### config.mk
export PLATFORM = asap7
export DESIGN_NAME = serial_addsub
export DESIGN_NICKNAME = d
export VERILOG_FILES = /design/src/rtl/serial_arith_pkg.sv /design/src/rtl/serial_fa_cell.sv /design/src/rtl/serial_addsub.sv
export SDC_FILE = /design/constraint.sdc
export NUM_CORES = 1
export LEC_CHECK = 0
export ABC_AREA = 1
export BUFFER_PORTS_ARGS = -buffer_cell BUFx4_ASAP7_75t_R
export CAP_MARGIN = 20
export CORE_UTILIZATION = 55
export CORNER = WC
export DETAILED_ROUTE_END_ITERATION = 16
export HOLD_SLACK_MARGIN = 5.0
export PLACE_DENSITY = 0.79
export SYNTH_ARGS = -nofsm -noshare
export SYNTH_HDL_FRONTEND = slang
export SYNTH_HIERARCHICAL = 1
export SYNTH_MINIMUM_KEEP_SIZE = 0
export SYNTH_SLANG_ARGS = --single-unit
export TNS_END_PERCENT = 50
### constraint.sdc
# times in ps, capacitances in fF
create_clock -name clk -period 790 [get_ports clk]
set_input_delay 158 -clock clk [delete_from_list [all_inputs] [get_ports clk]]
set_output_delay 158 -clock clk [all_outputs]
set_load 2 [all_outputs]
### src/rtl/serial_arith_pkg.sv
// Shared types and constants for the bit-serial add/subtract unit.
//   state_t  : FSM states (IDLE, RUN, DONE)
//   MODE_ADD : mode input value selecting a + b + cin
//   MODE_SUB : mode input value selecting a - b - cin
package serial_arith_pkg;

    typedef enum logic [1:0] {
        IDLE = 2'd0,
        RUN  = 2'd1,
        DONE = 2'd2
    } state_t;

    localparam logic MODE_ADD = 1'b0;
    localparam logic MODE_SUB = 1'b1;

endpackage

### src/rtl/serial_fa_cell.sv
// Combinational one-bit full adder used by the serial datapath.
//   a, b, cin : addend bits and carry in
//   s         : sum bit
//   c         : carry out (majority of the three inputs)
module serial_fa_cell (
    input  logic a,
    input  logic b,
    input  logic cin,
    output logic s,
    output logic c
);

    assign s = a ^ b ^ cin;
    assign c = (a & b) | (a & cin) | (b & cin);

endmodule

### src/rtl/serial_addsub.sv
// Bit-serial adder/subtractor, one bit per clock, LSB first, WIDTH cycles.
//   clk, reset : rising-edge clock, asynchronous active-high reset
//   start      : operation request, honoured in IDLE or DONE only
//   mode       : 0 = a + b + cin, 1 = a - b - cin
//   cin        : carry-in (add) / borrow-in (subtract)
//   a, b       : operands captured on an accepted start
//   busy       : high while the operation is running
//   done       : one-cycle pulse when result/cout/overflow are valid
//   result     : sum or difference, modulo 2^WIDTH
//   cout       : final carry (subtract: 1 = no borrow)
//   overflow   : two's-complement signed overflow
module serial_addsub
    import serial_arith_pkg::*;
#(
    parameter int WIDTH = 8,
    parameter int CNT_W = $clog2(WIDTH)
) (
    input  logic             clk,
    input  logic             reset,
    input  logic             start,
    input  logic             mode,
    input  logic             cin,
    input  logic [WIDTH-1:0] a,
    input  logic [WIDTH-1:0] b,
    output logic             busy,
    output logic             done,
    output logic [WIDTH-1:0] result,
    output logic             cout,
    output logic             overflow
);

    generate
        if (WIDTH < 2) begin : g_width_check
            $error("serial_addsub: WIDTH must be 2 or more");
        end
    endgenerate

    state_t             r_state;
    state_t             w_state_next;
    logic [WIDTH-1:0]   r_opa;
    logic [WIDTH-1:0]   r_opb;
    logic               r_carry;
    logic [CNT_W-1:0]   r_cnt;
    logic [WIDTH-1:0]   r_result;
    logic               r_cout;
    logic               r_overflow;

    logic               w_s;
    logic               w_c;
    logic               w_accept;
    logic               w_last;

    // A new operation may begin from IDLE or directly from DONE, which
    // gives back-to-back operation without an idle bubble.
    assign w_accept = start && ((r_state == IDLE) || (r_state == DONE));
    assign w_last   = (r_cnt == CNT_W'(WIDTH - 1));

    serial_fa_cell u_fa (
        .a   (r_opa[0]),
        .b   (r_opb[0]),
        .cin (r_carry),
        .s   (w_s),
        .c   (w_c)
    );

    always_ff @(posedge clk or posedge reset) begin
        if (reset) begin
            r_state <= IDLE;
        end else begin
            r_state <= w_state_next;
        end
    end

    always_comb begin
        w_state_next = r_state;
        case (r_state)
            IDLE:    if (start) w_state_next = RUN;
            RUN:     if (w_last) w_state_next = DONE;
            DONE:    w_state_next = start ? RUN : IDLE;
            default: w_state_next = IDLE;
        endcase
    end

    always_ff @(posedge clk or posedge reset) begin
        if (reset) begin
            r_opa      <= '0;
            r_opb      <= '0;
            r_carry    <= 1'b0;
            r_cnt      <= '0;
            r_result   <= '0;
            r_cout     <= 1'b0;
            r_overflow <= 1'b0;
        end else if (w_accept) begin
            // Subtraction is a + ~b + ~cin, so the borrow-in is inverted
            // into the initial carry.
            r_opa   <= a;
            r_opb   <= (mode == MODE_SUB) ? ~b : b;
            r_carry <= (mode == MODE_SUB) ? ~cin : cin;
            r_cnt   <= '0;
        end else if (r_state == RUN) begin
            r_result <= {w_s, r_result[WIDTH-1:1]};
            r_carry  <= w_c;
            r_opa    <= {1'b0, r_opa[WIDTH-1:1]};
            r_opb    <= {1'b0, r_opb[WIDTH-1:1]};
            r_cnt    <= r_cnt + CNT_W'(1);
            if (w_last) begin
                // Signed overflow: carry into the MSB differs from carry out.
                r_cout     <= w_c;
                r_overflow <= w_c ^ r_carry;
            end
        end
    end

    assign busy     = (r_state == RUN);
    assign done     = (r_state == DONE);
    assign result   = r_result;
    assign cout     = r_cout;
    assign overflow = r_overflow;

endmodule

* After elaboration in Yosys (flattened, before gate mapping) *
Cells that the tools add are included.
Widths: inputs -> output; s select.

word-level totals
  logic and storage cells = 46
  output and inout port bits = 12
  flip-flop bits (word level) = 32
  input port bits = 21

cells by class
  muxes and demuxes = 14
  reduce and logical (&&, ||, !) cells = 7
  bitwise logic cells = 11
  add/subtract/negate cells = 1
  equality and inequality tests = 5

operator list
  operator             number
  $mux 8               5
  $not 8->8            1
  $mux 3               2
  $pmux 2 s3           1
  $mux 1               4
  $mux 2               2
  $reduce_and 2->1     2
  $add 3x1->3 const B  1
  $and 1x1->1          3
  $eq 3x3->1 const B   1
  $reduce_and 3->1     1
  $xor 1x1->1          3
  $eq 2x1->1 const B   1
  $eq 2x2->1 const B   1
  $logic_not 2->1      1
  $ne 2x1->1 const B   1
  $ne 2x2->1 const B   1
  $not 1->1            2
  $or 1x1->1           2
  $reduce_bool 2->1    1
  $logic_and 1x1->1    1
  $logic_or 1x1->1     1

* Logic depth before layout (Yosys ltp) *
Gate-level depths: netlist of run 1.

  depth after elaboration = 5
  gate-level depth with buffers = 6
  mapped depth without buffers = 6

* Cells and area by module *
Netlist of run 1, hierarchy kept.

by module, submodules not included
  module          instances  sequential area each (sq um)  cells each  area an instance (sq um)
  serial_addsub   1          12.131                        182         27.075
  serial_fa_cell  1          0.000                         3           0.350

* Least setup slack after synthesis of run 1 *
Ideal clock, no wire load.

  kind = flip-flop to output port
  from = reg r_state[0]
  to = out busy
  buffers on the path = 1
  arrival time = 225.5 ps
  required time = 632.0 ps
  stages on the path, launching flop included = 3
  path slack = 406.5 ps
  path through = DFFASRHQNx1 -> NOR2x1 -> BUFx6f

between the ends
  longest elaborated chain between the ends = 1

ends and longest elaborated chain
  item                      line                  RTL
  start: declaration        serial_addsub.sv:38   state_t r_state;
  start signal: assignment  serial_addsub.sv:70   r_state <= w_state_next;
  $eq 2x1->1                serial_addsub.sv:114  assign busy = (r_state == RUN);
  end: declaration          serial_addsub.sv:25   output logic busy,

Every way passes these cells.

* Final worst setup path of run 1 *
  from = reg r_state[1]
  to = out busy

The elaborated chain is that of the path after synthesis.

==> results by group, run 1 <==
Clock tree
  • Clk Latency, worst-skew pair: roughly 76 ps
  • PostCTS Resize Cnt: 0
  • Clk slew on worst S/H paths: 50 ps
  • Hold_buf cts: 0
  • Postcts setup bufs: 0
  • Root buf cell: BUFx2
  • CTS Sinks: 32
  • CTS Buf Count: 5
  • CTS tree: done
  • H-tree depth: 2
  • CTS max path bufs: 2

Die
  • Ports: 33
  • Die Y: 9.06 um
  • Starting Density: 0.579
  • Core area: 47.4 um2
  • Die area: 82.1 um2
  • Die width: about 9.1 um
  • Row count: 25

STA
  • RSZ-0062 raised after global routing: no
  • Fin crit share: 0.677
  • Worst-Margin Slew: around 220 ps
  • Slew HR: 0.308
  • Min cycle time layout: 535 ps
  • Sum of negative setup slack: 0 ps
  • WHS: between 80 and 90 ps
  • Fin. max-slew vios: 0
  • Final Hold Fails: 0
  • Final WS setup: around 260 ps
  • Peak Freq: between 1500 and 2000 MHz
  • Final Skew: around 9.0 ps
  • Setup violation total in the final timing report: 0

Global route
  • Gr usage total: 0.0697
  • Gr ovfl total: 0
  • Number of global-route vias before repair: between 1500 and 2000
  • Largest net degree at the start of global routing: 33
  • First-pass GRT wire length: slightly above 700 um

Worst setup path
  • Slowest stage delay, CP: 118 ps
  • Reg2reg path depth: 4
  • FF-to-FF setup slack: about 300 ps
  • Worst Setup Start Kind: register
  • Critical path fanouts, max: 9
  • CP Capture Type: output port
  • Critical path's top delay family: flip-flops
  • CP cell instances: INVx1 -> NOR2x1 -> BUFx4
  • Crit path launch: r_state[1]$_DFFE_PP0P_
  • WP depth: 3
  • Critical Path AT: about 380 ps
  • Worst reg2reg path startpoint: r_state[0]$_DFFE_PP0P_
  • WP data required: around 630 ps
  • Slowest-stage cell, CP: DFFASRHQNx1
  • R2r endpoint: r_cnt[0]$_DFFE_PP0P_
  • Setup Crit Path Kind: register to output port
  • WP buf/inv: 2

Run status
  • Outcome: complete, no violations

Synth
  • Synth unique cells: 25
  • Post-Syn Instances: ~190
  • Synth cell count leaders: DFFASRHQNx1, INVx1, NOR2x1
  • Post-synthesis sequential element count: 32
  • Synthesized cell area: ~27 um2
  • Synthesized area per cell: about 0.15 um2
  • Area share of the largest cell type after synthesis: 0.442
  • Register area share after synthesis: 0.442
  • Ys flop type: DFFASRHQNx1
  • Asr flop ratio synth: 1.00
  • Top cells by area, synth: DFFASRHQNx1, NAND3x1, NOR2x1
  • Top-count cell post-synth: DFFASRHQNx1
  • Largest area contributor in the netlist: DFFASRHQNx1
  • Yosys warns: 33

Placement
  • DP Area: about 33 um2
  • PortBufs: 32
  • GPL Wtd Cong: between 0.4 and 0.5
  • Setup WS pre-CTS: 257 ps
  • Hpwl dp: 312 um

Hold path
  • Hold path depth: 1
  • Hold wc startpoint: r_opb[7]$_DFFE_PP0P_
  • Hold EP: r_opb[7]$_DFFE_PP0P_
  • Hold WC Path Type: register to register

Route
  • Total iterations of the first detailed-routing run: 2
  • WL/cell: roughly 1.4 um
  • Initial DRC Count: 43
  • Vias per inst: around 5.6
  • DRC: 0
  • Drt total wl: 409 um
  • DR vias: between 1500 and 2000
  • Antenna-violating nets left: 0

Power and ir drop
  • Peak supply drop: 1.77 mV
  • Static Leak: 290 nW
  • Power per cell area: between 6000 and 7000 mW/mm2
  • Total chip power: about 0.22 mW

Cells and area
  • Multi-input gate area: 12.7 um2
  • Share of layout cells above drive strength 1: 0.245
  • ANT cells: 0
  • Final instance area: 33.5 um2
  • Reg area: about 12 um2
  • Area growth, synth to finish: 22.2%
  • Fillers: 256
  • Layout Nets: 270

Flow run
  • Max-cap viol count: 0
[registers in the layout (all words and copies together), names as in the netlist]
| name | count |
|---|---|
| r_carry | 1 |
| result | 8 |
| r_state | 2 |
| overflow | 1 |
| r_opa | 8 |
| r_cnt | 3 |
| r_opb | 8 |
| cout | 1 |
[layer usage]
layer  part of all wire  wire (um)  vias up  track usage
M7                    0          0        -            0
M6                    0          0        0            0
M5                0.054         22        0       0.0314
M4                0.073         30       19       0.0300
M3                 0.49        201       74        0.132
M2                 0.38        154      906        0.150
M1                    -          -      666            -
[kinds of logic (layout without fill, tap and decap cells)]
logic type	Yosys count	count (layout)	synth area share
simple gates	54	54	0.213
other cells	1	32	0.00159
xor+xnor	11	11	0.0643
buf+inv	43	76	0.0920
compound gates	43	43	0.179
fa+ha+maj	1	1	0.00744
flops	32	32	0.442
[worst max path at each step]
stage / endpoint / slack (ps)
after floorplan: busy / 407
after global placement: r_cnt[0]$_DFFE_PP0P_ / 259
after detailed placement: r_opa[3]$_DFFE_PP0P_ / 257
after CTS: busy / 253
after global routing: busy / 237
final: busy / 255
[report_power, final]
part           leakage, nW  switching, mW  internal (mW)  total (mW)
clock                 12.4         0.0126         0.0121      0.0247
combinational          205         0.0703         0.0482       0.119
sequential            72.7         0.0109         0.0613      0.0723
[area by class of cell]
cell class | count | area share
Sequential cell | 32 | 0.362
Clock inverter | 1 | 0.00217
Inverter | 34 | 0.0478
Tap cell | 50 | 0.0435
Multi-Input combinational cell | 109 | 0.380
Timing Repair Buffer | 34 | 0.102
Clock buffer | 7 | 0.0213
Tie cell | 32 | 0.0418
[stage by stage]
stage,instances,util
after floorplan,216,-
after global placement,291,0.691
after detailed placement,291,0.691
after CTS,299,0.707
after global routing,299,0.707
final,299,0.707
[cell usage in the layout (no fill, tap or decap)]
cell type    netlist  routed
AND3x1             1       1
AO21x1            10      10
AOI21x1           12      12
AOI22x1            5       5
BUFx2              2       7
BUFx4              0      32
BUFx8              0       2
DFFASRHQNx1       32      32
FAx1               1       1
INVx1             31      30
INVx2              0       1
INVx3              2       3
INVx4              1       1
NAND2x1           15      15
NAND2x2            2       2
NAND3x1           12      12
NOR2x1            22      22
NOR2x2             1       1
NOR3x1             1       1
OA21x2             1       1
OAI21x1           13      13
OAI22x1            2       2
TIEHIx1            1      32
XNOR2x2            3       3
XOR2x2             8       8
Note: power is estimated with default switching activity, not from simulation.
==> run 2: changes to the inputs <==
Settings changed: CORE_UTILIZATION 55 to 51, PLACE_DENSITY 0.79 to 0.77.
Clock period 790 ps to 485 ps, I/O delays scaled along.
==> run 2 against run 1 <==
Effect of this change:
- register-to-register slack got worse by 230 ps
- clock power grew 92%
- combinational power up 65%
- cell area up 1.3%
- total power increased by 67%
- global-route usage fell by 0.60 points
- utilization fell by 4.4 points
- first-iteration DRC count shrank 16%
- clock skew down 1.1 ps
- sequential power rose by 63%
- via count rose by 2.3%
- highest routed layer unchanged
==> results by group, run 2 (synthesis gave the netlist of run 1 again) <==
Run status
  • Outcome: complete, no violations

Global route
  • First-pass GRT wire length: between 700 and 800 um
  • Gr ovfl total: 0
  • Largest net degree at the start of global routing: 33
  • Gr usage total: 0.0638
  • Number of global-route vias before repair: ~1700

STA
  • Min cycle time layout: between 400 and 500 ps
  • Peak Freq: 2220 MHz
  • Final Skew: around 8 ps
  • Fin crit share: 0.930
  • Slew HR: 0.346
  • Sum of negative setup slack: 0 ps
  • Worst-Margin Slew: about 210 ps
  • Final Hold Fails: 0
  • Setup violation total in the final timing report: 0
  • Fin. max-slew vios: 0
  • RSZ-0062 raised after global routing: no

Cells and area
  • Layout Nets: approximately 270
  • Share of layout cells above drive strength 1: 0.251
  • Post-Route Utilization: 0.664
  • Most frequent cells in the layout: DFFASRHQNx1, TIEHIx1, BUFx4, INVx1, NOR2x1
  • Fillers: 287
  • Non-Filler Instances: ~300
  • ANT cells: 0
  • Area growth, synth to finish: 23.9%

Power and ir drop
  • Total chip power: ~0.36 mW
  • Peak supply drop: roughly 3.2 mV
  • Power per cell area: approximately 11000 mW/mm2
  • Static Leak: about 300 nW

Route
  • WL/cell: 1.38 um
  • DR vias: about 1700
  • Drt total wl: approximately 420 um
  • M3 WL post-DR: slightly above 200 um
  • Antenna-violating nets left: 0
  • M4 WL: 27 um
  • Vias per inst: 5.62
  • Initial DRC Count: 36
  • DRC: 0
  • Wire length on M2: about 170 um
  • Total iterations of the first detailed-routing run: 3

Clock tree
  • CTS max path bufs: 2
  • PostCTS Resize Cnt: 0
  • H-tree depth: 2
  • CTS Buf Count: 5
  • CTS tree: done
  • Hold_buf cts: 0
  • Clk slew on worst S/H paths: about 45 ps
  • Root buf cell: BUFx2
  • Clk Latency, worst-skew pair: between 70 and 80 ps
  • CTS Sinks: 32
  • Postcts setup bufs: 0

Hold path
  • Hold path depth: 3
  • Hold wc startpoint: a[5]
  • Hold WC Path Type: input port to register
  • Hold EP: r_opa[5]$_DFFE_PP0P_

Worst setup path
  • FF-to-FF setup slack: between 70 and 80 ps
  • Worst Setup Start Kind: register
  • CP Capture Type: output port
  • Crit path launch: r_state[0]$_DFFE_PP0P_
  • WP data required: about 390 ps
  • R2r endpoint: result[6]$_DFFE_PP0P_
  • Critical path fanouts, max: 7
  • Reg2reg path depth: 4
  • Worst reg2reg path startpoint: r_state[0]$_DFFE_PP0P_
  • Critical Path AT: roughly 350 ps
  • Setup Crit Path Kind: register to output port

Die
  • Core area: 51.2 um2
  • Die Y: just over 9 um
  • Row count: 26
  • Ports: 33
  • Die width: 9.33 um
  • Die area: approximately 87 um2
  • Starting Density: 0.536

Placement
  • Hpwl dp: ~320 um
  • Cells after DPL: about 300
  • PortBufs: 32
  • GPL Wtd Cong: ~0.5

Flow run
  • Max-cap viol count: 0
==> run 2: cell types whose count changed in the layout (fill, tap and decap cells not counted), sizes merged <==
cell | previous run | this run
BUF | 41 | 44
INV | 35 | 34
==> run 2: how the worst max path moves through the flow <==
stage | end | cells after the start
3_3_place_gp | result[0]$_DFFE_PP0P_ | 4
4_1_cts | busy | 2
3_5_place_dp | result[6]$_DFFE_PP0P_ | 4
6_report | busy | 2
5_1_grt | busy | 2
2_1_floorplan | r_carry$_DFFE_PP0P_ | 4
==> run 2: metal layers <==
layer / up-vias / share of wire / global-route usage
M7: - / 0 / 0
M6: 0 / 0 / 0
M5: 0 / 0.048 / 0.0274
M4: 23 / 0.065 / 0.0267
M3: 63 / 0.49 / 0.122
M2: 948 / 0.40 / 0.137
M1: 670 / - / -
==> run 2: final cells by class <==
cell class,count,area [um2],share of cell area
repair buffers,36,3.65,0.107
flip-flops and latches,32,12.1,0.357
clock buffers,8,0.948,0.0279
well taps,52,1.52,0.0446
multi-input cells,109,12.7,0.375
tie cells,32,1.40,0.0412
inverters,34,1.60,0.0472
==> run 2: where the power goes <==
part	internal (mW)	leakage, nW	switching (mW)
logic	0.0806	210	0.115
clock network	0.0271	16.5	0.0203
registers	0.0999	72.7	0.0178
total	0.208	299	0.153
==> run 2: per-stage QoR <==
step	setup slack (ps)	hold WS [ps]	area [um2]
after floorplan	158	79.8	28.8
after global placement	84.3	84.6	33.0
after detailed placement	74.8	85.1	33.0
after CTS	30.5	53.1	34.0
after global routing	14.5	48.3	34.0
final	33.9	55.5	34.0
==> run 2: worst max-delay path, cell delays in order (launching register included) <==
cell and delay, ps:
DFFASRHQNx1 134, NOR2x1 77, BUFx4 67
